==> src/rtl/fifo_rd_adapter.sv <==
// Read-side adapter for the router input FIFO: turns the pop/one-cycle-latency
// read interface into a registered valid/ready flit stream through a 2-entry buffer.
module fifo_rd_adapter #(
  parameter int WIDTH = 8
) (
  input  logic             CLK,
  input  logic             RSTn,
  input  logic             REMPTY,
  input  logic [WIDTH-1:0] RDATA,
  output logic             RINC,
  output logic             OUT_VALID,
  input  logic             OUT_READY,
  output logic [WIDTH-1:0] OUT_DATA,
  output logic [1:0]       OCC
);

  logic [WIDTH-1:0] buf_q [2];
  logic [WIDTH-1:0] buf_d [2];
  logic             head_q, head_d;
  logic             tail_q, tail_d;
  logic [1:0]       occ_q, occ_d;
  logic             inflight_q;
  logic             xfer;
  logic [2:0]       committed;

  assign OUT_VALID = (occ_q != 2'd0);
  assign OUT_DATA  = buf_q[head_q];
  assign OCC       = occ_q;
  assign xfer      = OUT_VALID & OUT_READY;

  // Entries held or already popped, after this cycle's transfer; never negative
  // because a transfer implies at least one buffered entry.
  assign committed = {1'b0, occ_q} + {2'b0, inflight_q} - {2'b0, xfer};

  // OUT_READY feeds RINC combinationally so a slot freed this cycle can be refilled.
  assign RINC = RSTn & ~REMPTY & (committed <= 3'd1);

  always_comb begin
    buf_d[0] = buf_q[0];
    buf_d[1] = buf_q[1];
    tail_d   = tail_q;
    head_d   = head_q;
    if (inflight_q) begin
      buf_d[tail_q] = RDATA;
      tail_d        = tail_q + 1'b1;
    end
    if (xfer) begin
      head_d = head_q + 1'b1;
    end
    occ_d = committed[1:0];
  end

  always_ff @(posedge CLK or negedge RSTn) begin
    if (!RSTn) begin
      head_q     <= 1'b0;
      tail_q     <= 1'b0;
      occ_q      <= 2'd0;
      inflight_q <= 1'b0;
    end else begin
      head_q     <= head_d;
      tail_q     <= tail_d;
      occ_q      <= occ_d;
      inflight_q <= RINC;
    end
  end

  always_ff @(posedge CLK or negedge RSTn) begin
    if (!RSTn) begin
      buf_q[0] <= '0;
      buf_q[1] <= '0;
    end else begin
      buf_q[0] <= buf_d[0];
      buf_q[1] <= buf_d[1];
    end
  end

  // The buffer can never be asked to hold more than two flits.
  always_ff @(posedge CLK) begin
    if (RSTn) begin
      assert ({1'b0, occ_q} + {2'b0, inflight_q} <= 3'd2);
    end
  end

endmodule

==> config.mk <==
export PLATFORM = ihp-sg13g2
export DESIGN_NAME = fifo_rd_adapter
export DESIGN_NICKNAME = d
export VERILOG_FILES = /design/src/rtl/fifo_rd_adapter.sv
export SDC_FILE = /design/constraint.sdc
export NUM_CORES = 1
export LEC_CHECK = 0
export BUFFER_PORTS_ARGS = -buffer_cell sg13g2_buf_2
export CAP_MARGIN = 10
export CORE_AREA = 35 35 98 101
export CTS_CLUSTER_SIZE = 8
export DETAILED_ROUTE_END_ITERATION = 6
export DIE_AREA = 0 0 133 136
export MAX_ROUTING_LAYER = Metal4
export PLACE_DENSITY = 0.68
export SYNTH_ARGS = -nofsm -noshare
export SYNTH_HDL_FRONTEND = slang
export SYNTH_SLANG_ARGS = --single-unit
==> constraint.sdc <==
create_clock -name CLK -period 0.8 [get_ports CLK]
set_input_delay 0.08 -clock CLK [delete_from_list [all_inputs] [get_ports CLK]]
set_output_delay 0.08 -clock CLK [all_outputs]
set_load 0.01 [all_outputs]
After elaboration in Yosys (flattened, before gate mapping)
Index checks and enable logic that the tools add are counted.
{"block": "totals", "reg_bits": 21, "in_bits": 12, "output_inout_bits": 12}
{"block": "op_classes", "addsub": 4, "order_cmp": 4, "n_bitwise": 6, "n_mux": 6, "reduce_logical": 2}
{"cell": "$mux 8", "n": 4}
{"cell": "$bwmux 16", "n": 1}
{"cell": "$demux 8 s1", "n": 1}
{"cell": "$ge 2x2->1 const B", "n": 2}
{"cell": "$not 1->2", "n": 2}
{"cell": "$add 2x1->3", "n": 1}
{"cell": "$and 1x1->1", "n": 3}
{"cell": "$le 3x1->1 const B", "n": 1}
{"cell": "$sub 3x1->3", "n": 1}
{"cell": "$add 1x1->1 const B", "n": 2}
{"cell": "$lt 2x1->1 const B", "n": 1}
{"cell": "$reduce_bool 2->1", "n": 1}
{"cell": "$logic_and 1x1->1", "n": 1}
{"cell": "$not 1->1", "n": 1}

Depth between registers and ports, before layout
Gate-level depths: netlist of the first run.
{"block": "logic_depth", "word_depth": 6, "depth_mapped": 3, "depth_no_buf": 3}

Least setup slack after synthesis of the first run
Ideal clock, no wire load.
{"block": "synth_path", "kind": "register to register", "startpoint": "register inflight_q", "endpoint": "register buf_q[10] (netlist name)", "required_ns": 0.678, "slack_ns": 0.081, "n_path_buf": 1, "stages_incl_launch_ff": 4, "arrival_ns": 0.597, "synth_period_minus_slack_ns": 0.719, "path_cell_list": "dfrbpq_1 nor2b_2 buf_8 mux2_1"}
{"item": "from (decl)", "line": "22", "source": "logic inflight_q;"}
{"item": "from (signal assigned)", "line": "58", "source": "inflight_q <= 1'b0;"}
{"item": "from (signal assigned)", "line": "63", "source": "inflight_q <= RINC;"}
{"item": "to (decl)", "line": "17", "source": "logic [WIDTH-1:0] buf_q [2];"}

Final worst setup path of the first run
{"block": "layout_path", "startpoint": "register inflight_q", "endpoint": "output port RINC"}
{"block": "layout_between", "elab_chain_len": 4}
{"item": "$add 2x1->3", "line": "33", "source": "assign committed = {1'b0, occ_q} + {2'b0, inflight_q} - {2'b0, xfer};"}
{"item": "$sub 3x1->3", "line": "33"}
{"item": "$le 3x1->1", "line": "36", "source": "assign RINC = RSTn & ~REMPTY & (committed <= 3'd1);"}
{"item": "$and 1x1->1", "line": "36"}
{"item": "to (decl)", "line": "10", "source": "output logic RINC,"}
Every way passes these cells.

==> run summary, run 1 <==
run status - complete, but fails checks
failing checks - setup timing
worst-path fanout max - 3
r2r setup slk - -0.03 ns
WHS - 0.0680 ns
Bufs on Longest Clock Path - 2
gr ovfl total - 0
GRT Total Usage - 3.22%
Slew HR - 92.2%
Placed Cells - 94
TritonRoute pass-1 iters - 4
final worst slack - -0.0435 ns
die width - 133 um
Worst-Skew Late Latency - 0.19 ns
ANT nets after route - 0
Setup crit end kind - output pin
Critical Path Source Type - flip-flop
Seq/Total Area, Yosys - 61.0%
cell count after synthesis - 64
slowest stage delay, CP - 0.20 ns
layout filler cell count - 214
worst path cell trace - nand2b_1 -> a21o_1 -> a21oi_2 -> buf_2
reg2reg path depth - 4
Max-Cap Viols - 0
final setup fails - 17
RSZ-0062 raised after global routing - yes
layout overhead on the synthesized area - 24.9%
Final Critical Period - 0.843 ns
CP max-delay cell - dfrbpq_2
H-tree depth - 2
syn_nets - 76
port bufs - 23
core area - 3800 um^2
CTS clk-pin slew, worst paths - 0.06 ns
IO Pins - 24
Layout Cells excl Fill - 107
max-fanout violation count - 0
worst slew pin tran - 0.196 ns
fin. max-slew vios - 0
Die H - 136 um
largest net degree at the start of global routing - 9
Synth Register Bits - 21
share of cells above drive strength 1 - 38.3%
Levels on crit path - 4
Fmax - 1190 MHz
syn avg cell area - 26.3 um^2
Well Taps - 0
IR Drop Worst-Case VDD - 0.00570 V
Worst setup startpoint - inflight_q
Arrival @ worst endpoint - 0.76 ns
TNS Setup - -0.277 ns
WP data required - 0.72 ns
mean routed wirelength per cell - 28.2 um
vias in the first global route - 638
reg-to-reg startpoint - inflight_q
DRC viols - 0
Leakage - 118 nW
Sink Count - 21
die area - 18,100 um^2
HP Class - input port to flip-flop
CTS tree - done
Initial Util - 44.3%
std cell rows - 16
number of vias per cell - 5.49
routed wire length - 3010 um
clk_skew - 0.00328 ns
total number of yosys warnings - 1
DP HPWL - 2390 um
final core occ - 55.3%
Cell variety after synth - 16
via count - 587
Tcrit/Tclk final - 105%
DP Area - 1930 um^2
Fin. Hold Viols - 0
WP buf/inv - 1
design area - 2100 um^2
CP delay by family, top - compound AO/OA/AOI/OAI gates
DR iter-0 viols - 12
FF-to-FF End - buf_q[11]
nets - 118
ant diodes - 0
first-pass GRT wire length - 4360 um
hold_buf cts - 0
root buffer cell - buf_2
kind of critical path - flip-flop to output pin
initial antenna violation count - 0
routability cong. - 0.628
Pwr Density - 1790 nW/um^2
TritonCTS Buffers - 5
synthesized cell area - 1690 um^2
hold path cells - 3
Worst setup endpoint - RINC
state kept, by name (all words and copies together) (netlist names):
register / count
tail_q: 1
OCC: 2
buf_q: 16
inflight_q: 1
head_q: 1
cell type report:
class | instances | area, um^2 | share of cell area [%]
flip-flops and latches | 21 | 1030 | 49.1
multi-input cells | 41 | 633 | 30.1
repair buffers | 37 | 377 | 17.9
clock buffers | 5 | 45.4 | 2.16
clock inverters | 3 | 16.3 | 0.776
cell usage in the layout (no fill, tap or decap), types with 3 or more instances in the layout:
master    instances
dfrbpq_1         19
buf_8             3
buf_1             7
buf_2            30
mux2_1           25
inv_1             3
cell families after synthesis:
kind of cell,synth area share [%]
mux,26.9
flops,61.0
simple gates,6.24
xor+xnor,2.58
compound gates,1.29
buf+inv,1.94
cell usage after synthesis:
| library cell | instances | area [um^2] |
|---|---|---|
| mux2_1 | 25 | 454 |
| dfrbpq_1 | 21 | 1030 |
| nand2_1 | 2 | 14.5 |
| nand2b_1 | 2 | 18.1 |
| or2_1 | 2 | 18.1 |
| xnor2_1 | 2 | 29.0 |
| a21o_1 | 1 | 12.7 |
| a21oi_1 | 1 | 9.07 |
| and3_1 | 1 | 12.7 |
| buf_2 | 1 | 9.07 |
| buf_8 | 1 | 23.6 |
| nand2_2 | 1 | 10.9 |
| nand3_1 | 1 | 9.07 |
| nor2b_1 | 1 | 9.07 |
| nor2b_2 | 1 | 12.7 |
| xor2_1 | 1 | 14.5 |
worst min path at each step:
stage,from,endpoint,slack (ns)
finish,REMPTY,inflight_q,0.07
global route,REMPTY,inflight_q,0.04
CTS,REMPTY,inflight_q,0.06
detailed placement,REMPTY,inflight_q,0.27
global placement,REMPTY,inflight_q,0.26
floorplan,RSTn,OCC[0],0.18
worst register-to-register path, delay by kind of cell (launching register included):
kind / cells / stage delay [ns]
simple gates: 1 / 0.15
flops: 1 / 0.20
buf+inv: 2 / 0.21
mux: 1 / 0.16
routing by layer:
metal / part of all wire [%] / wire length (um) / vias to the layer above / global-route usage (%)
Metal1: - / - / 325 / -
Metal3: 50 / 1520 / 2 / 4.42
Metal4: 0.86 / 26 / 0 / 0
Metal5: 0 / 0 / - / -
Metal2: 49 / 1470 / 260 / 4.89
through the flow:
stage	setup WS, ns	power [W]
global route	-0.120	0.00394
CTS	-0.0680	0.00379
finish	-0.0435	0.00376
global placement	0.0702	0.00332
floorplan	0.0813	0.00289
detailed placement	0.0433	0.00333
report_power, final:
group          total [W]  switching (W)  internal [W]
combinational    0.00119       0.000403      0.000783
clock           0.000358       0.000222      0.000136
sequential       0.00222       0.000168       0.00205
total            0.00376       0.000793       0.00297
timing repair:
item,4_1_cts,5_1_grt
setup buffers,3,2
pin swaps,0,0
resized for setup,11,1
endpoints found under the setup margin,9,25
No activity file was read; power rests on OpenSTA's default activity.
==> inputs of run 2 (changes only) <==
GPL_TIMING_DRIVEN = 0   (was default)
SETUP_SLACK_MARGIN = 0.1   (was default)
clock period = 0.9 ns   (was 0.8 ns; I/O delays follow)
==> run 2 against run 1 <==
The run now ends clean. Critical endpoint unchanged. Die area unchanged. Design area grew 2.8%. Via count is 3.7% higher.
==> run summary, run 2 (synthesized netlist as in run 1, its figures left out) <==
run status - finished clean
WP buf/inv - 1
HP Class - input port to flip-flop
worst slack, placed - -0.00663 ns
largest net degree at the start of global routing - 9
worst-path fanout max - 4
layout overhead on the synthesized area - 28.3%
Fin. Hold Viols - 0
routed wire length - 3210 um
ant diodes - 0
total power - 0.00345 W
Largest register FFs - 16
slowest stage delay, CP - 0.21 ns
Arrival @ worst endpoint - 0.81 ns
hold_buf cts - 0
share of cells above drive strength 1 - 37.3%
DP HPWL - 2460 um
Detail Route Metal4 WL - 26 um
max-fanout violation count - 0
kind of critical path - flip-flop to output pin
Initial Util - 44.3%
Slew HR - 91.5%
core area - 3800 um^2
die width - 133 um
IO Pins - 24
nets - 121
TritonCTS Buffers - 5
Levels on crit path - 4
Routed Metal2 length - 1580 um
CP delay by family, top - compound AO/OA/AOI/OAI gates
most frequent cells in the layout - buf_2 (30), mux2_1 (25), dfrbpq_1 (20)
WL Metal3 - 1600 um
clk_skew - 0.00360 ns
root buffer cell - buf_2
Fmax - 1120 MHz
fin. max-slew vios - 0
vias in the first global route - 653
ANT nets after route - 0
initial antenna violation count - 0
via count - 609
H-tree depth - 2
CTS clk-pin slew, worst paths - 0.06 ns
Sink Count - 21
gr ovfl total - 0
IR Drop Worst-Case VDD - 0.00657 V
most flop-heavy register - buf_q
Tcrit/Tclk final - 99.5%
worst path cell trace - nand2b_1 -> a21o_1 -> a21oi_2 -> buf_2
TritonRoute pass-1 iters - 4
Leakage - 116 nW
std cell rows - 16
design area - 2160 um^2
Bufs on Longest Clock Path - 2
WP data required - 0.81 ns
Die H - 136 um
Setup crit end kind - output pin
CTS tree - done
DRC viols - 0
final worst slack - 0.00421 ns
Final Critical Period - 0.896 ns
die area - 18,100 um^2
DP Area - 1930 um^2
Max-Cap Viols - 0
hold path cells - 2
worst slew pin tran - 0.212 ns
number of vias per cell - 5.54
Worst-Skew Late Latency - 0.19 ns
port bufs - 23
Critical Path Source Type - flip-flop
Well Taps - 0
RSZ-0062 raised after global routing - yes
routability cong. - 0.625
GRT Total Usage - 3.43%
mean routed wirelength per cell - 29.2 um
DR iter-0 viols - 16
final setup fails - 0
CP max-delay cell - dfrbpq_2
commonest non-fill, non-tap cell in the layout - buf_2
reg2reg path depth - 6
Pwr Density - 1590 nW/um^2
first-pass GRT wire length - 4590 um
run 2: worst paths after layout:
check	start	endpoint	slack, ns
worst max-delay path	inflight_q	RINC	0.004
worst min-delay path	RDATA[1]	buf_q[9]	0.09
worst max register to register	inflight_q	OCC[1]	0.08
worst min register to register	tail_q	tail_q	0.32
max in group asynchronous	RSTn	OCC[0]	0.41
min in group asynchronous	RSTn	buf_q[7]	0.21
run 2: power breakdown:
part | internal, W | switching (W)
clock network | 0.000121 | 0.000194
logic | 0.000778 | 0.000392
registers | 0.00182 | 0.000145
total | 0.00272 | 0.000731
run 2: what timing repair did:
| item | 4_1_cts | 5_1_grt |
|---|---|---|
| resized for setup | 8 | 3 |
| setup buffers | 8 | 2 |
| pin swaps | 0 | 1 |
| hold endpoints to repair | 0 | 0 |
| setup endpoints to repair | 11 | 26 |
run 2: area by class of cell:
| cell class | count | area [um^2] |
|---|---|---|
| Sequential cell | 21 | 1030 |
| Clock buffer | 5 | 45.4 |
| Timing Repair Buffer | 38 | 390 |
| Clock inverter | 3 | 16.3 |
| Buffer | 2 | 47.2 |
| Multi-Input combinational cell | 41 | 633 |
| Fill cell | 211 | 1640 |
run 2: worst reg2reg max path, delay by kind of cell (launching register included):
family | cells | stage delay [ns]
buf+inv | 3 | 0.19
flops | 1 | 0.21
simple gates | 3 | 0.30
run 2: through the flow:
stage	hold slack, ns	setup TNS, ns	std cells	util (%)
after global placement	0.280	0	87	49.8
after global routing	0.0652	-0.287	110	56.9
after detailed placement	0.278	-0.00663	92	50.8
after CTS	0.0698	0	108	54.8
after floorplan	0.187	0	64	-
final	0.0913	0	110	56.9
run 2: per-layer routing:
metal	share of wire [%]	up-vias	global-route usage, %
Metal1	-	332	-
Metal2	49	273	5.58
Metal3	50	4	4.42
Metal4	0.81	0	0
Metal5	0	-	-
==> inputs of run 3 (changes only) <==
BUFFER_PORTS_ARGS = -buffer_cell sg13g2_buf_4   (was -buffer_cell sg13g2_buf_2)
==> run 3 against run 2 <==
The run now ends with setup timing unresolved. Clock skew down 0.00094 ns. Wire length down 0.59%. Power up 1.1%. First-iteration DRC count down 81%. Die area unchanged. Design area up 5.0%. Highest routed layer unchanged. Register-to-register slack worse by 0.04 ns. Final cell count up 0.91%. Critical path depth unchanged.
==> run summary, run 3 (synthesized netlist as in run 1, its figures left out) <==
vias in the first global route - 663
Pwr Density - 1530 nW/um^2
IO Pins - 24
routed wire length - 3200 um
worst slew pin tran - 0.214 ns
Critical Path Source Type - flip-flop
Initial Util - 44.3%
Bufs on Longest Clock Path - 2
run status - complete, but fails checks
Die H - 136 um
via count - 626
die width - 133 um
first-pass GRT wire length - 4510 um
H-tree depth - 2
core area - 3800 um^2
Sink Count - 21
Arrival @ worst endpoint - 0.82 ns
worst-path fanout max - 3
DRC viols - 0
port bufs - 23
DR iter-0 viols - 3
Fmax - 1100 MHz
Worst setup startpoint - inflight_q
r2r setup slk - 0.04 ns
Largest register FFs - 16
Placed Cells - 92
Max-Cap Viols - 0
IR Drop Worst-Case VDD - 0.00812 V
Final Critical Period - 0.908 ns
root buffer cell - buf_2
TritonCTS Buffers - 5
Setup crit end kind - output pin
HP Start - RDATA[1]
CTS clk-pin slew, worst paths - 0.06 ns
Sw Share - 20.8%
HP Class - input port to flip-flop
kind of critical path - flip-flop to output pin
reg-to-reg startpoint - inflight_q
Slew HR - 91.5%
P_int - 0.00276 W
ANT nets after route - 0
RSZ-0062 raised after global routing - yes
FF-to-FF End - inflight_q
reg2reg path depth - 6
most frequent cells in the layout - mux2_1 (25), buf_4 (22), dfrbpq_1 (20)
ant diodes - 0
clock share of power - 8.9%
share of cells above drive strength 1 - 36.9%
nets - 122
WHS - 0.0911 ns
clk_skew - 0.00267 ns
mean routed wirelength per cell - 28.8 um
Layout Cells excl Fill - 111
final setup fails - 1
TritonRoute pass-1 iters - 4
fin. max-slew vios - 0
largest net degree at the start of global routing - 9
die area - 18,100 um^2
layout filler cell count - 189
gr ovfl total - 0
max-fanout violation count - 0
CTS tree - done
number of vias per cell - 5.64
WP data required - 0.81 ns
Tcrit/Tclk final - 101%
Gate power share - 34.9%
hold_buf cts - 0
Well Taps - 0
std cell rows - 16
Leakage - 116 nW
final worst slack - -0.00781 ns
routability cong. - 0.622
Fin. Hold Viols - 0
share of total power in sequential cells - 56.2%
GRT Total Usage - 3.31%
Worst-Skew Late Latency - 0.19 ns
switching pwr - 0.000726 W
initial antenna violation count - 0
most flop-heavy register - buf_q
commonest non-fill, non-tap cell in the layout - mux2_1
DP HPWL - 2420 um
Worst setup endpoint - RINC
layout overhead on the synthesized area - 34.8%
failing checks - setup timing
[run 3: changes by cell type in the layout (fill, tap and decap cells not counted)]
cell and change:
buf_4 +20, buf_2 -21, buf_1 +1, buf_16 -1, buf_8 +2
[run 3: metrics by stage]
step	TNS [ns]	util, %	instance area, um^2	setup slack, ns	power [W]
floorplan	0	-	1690	0.181	0.00257
finish	-0.00781	59.7	2270	-0.00781	0.00349
detailed placement	-0.0343	54.1	2060	-0.0343	0.00313
global route	-0.254	59.7	2270	-0.0637	0.00365
CTS	0	58.2	2210	0.0120	0.00352
global placement	0	53.1	2020	0.137	0.00308
[run 3: worst max-delay path: stages (launching register included)]
cell,delay (ns)
dfrbpq_2,0.20
nand2b_1,0.08
a21o_1,0.14
a21oi_2,0.10
buf_8,0.10
[run 3: layout make-up]
| cell class | count | area [um^2] | area share, % |
|---|---|---|---|
| buffer | 2 | 32.7 | 1.44 |
| multi-input combinational | 41 | 633 | 27.9 |
| timing repair buffer | 39 | 513 | 22.6 |
| sequential | 21 | 1030 | 45.4 |
| clock inverter | 3 | 16.3 | 0.719 |
| clock buffer | 5 | 45.4 | 2.00 |
[run 3: routing by layer]
metal   global-route usage (%)  wire length [um]  vias up
Metal5                       -                 0        -
Metal3                    4.40              1600       11
Metal4                  0.0761                75        0
Metal1                       -                 -      336
Metal2                    5.15              1520      279
[run 3: how the worst min path moves through the flow]
stage | endpoint | slack [ns] | depth (start not counted)
3_3_place_gp | tail_q | 0.29 | 1
6_report | buf_q[9] | 0.09 | 2
4_1_cts | buf_q[9] | 0.08 | 2
3_5_place_dp | buf_q[9] | 0.29 | 2
5_1_grt | buf_q[1] | 0.07 | 2
2_1_floorplan | OCC[0] | 0.19 | 0
[run 3: power groups by stage]
| stage | registers [W] | logic, W | clock network, W |
|---|---|---|---|
| 6_report | 0.00196 | 0.00122 | 0.000310 |
| 5_1_grt | 0.00199 | 0.00131 | 0.000348 |
| 3_3_place_gp | 0.00198 | 0.00111 | 0 |
| 3_5_place_dp | 0.00199 | 0.00114 | 0 |
| 4_1_cts | 0.00196 | 0.00123 | 0.000322 |
| 2_1_floorplan | 0.00195 | 0.000628 | 0 |
[run 3: timing repair]
item | CTS | global route
setup buffers | 8 | 3
setup endpoints to repair | 9 | 26
resized for setup | 7 | 4
pin swaps | 1 | 2
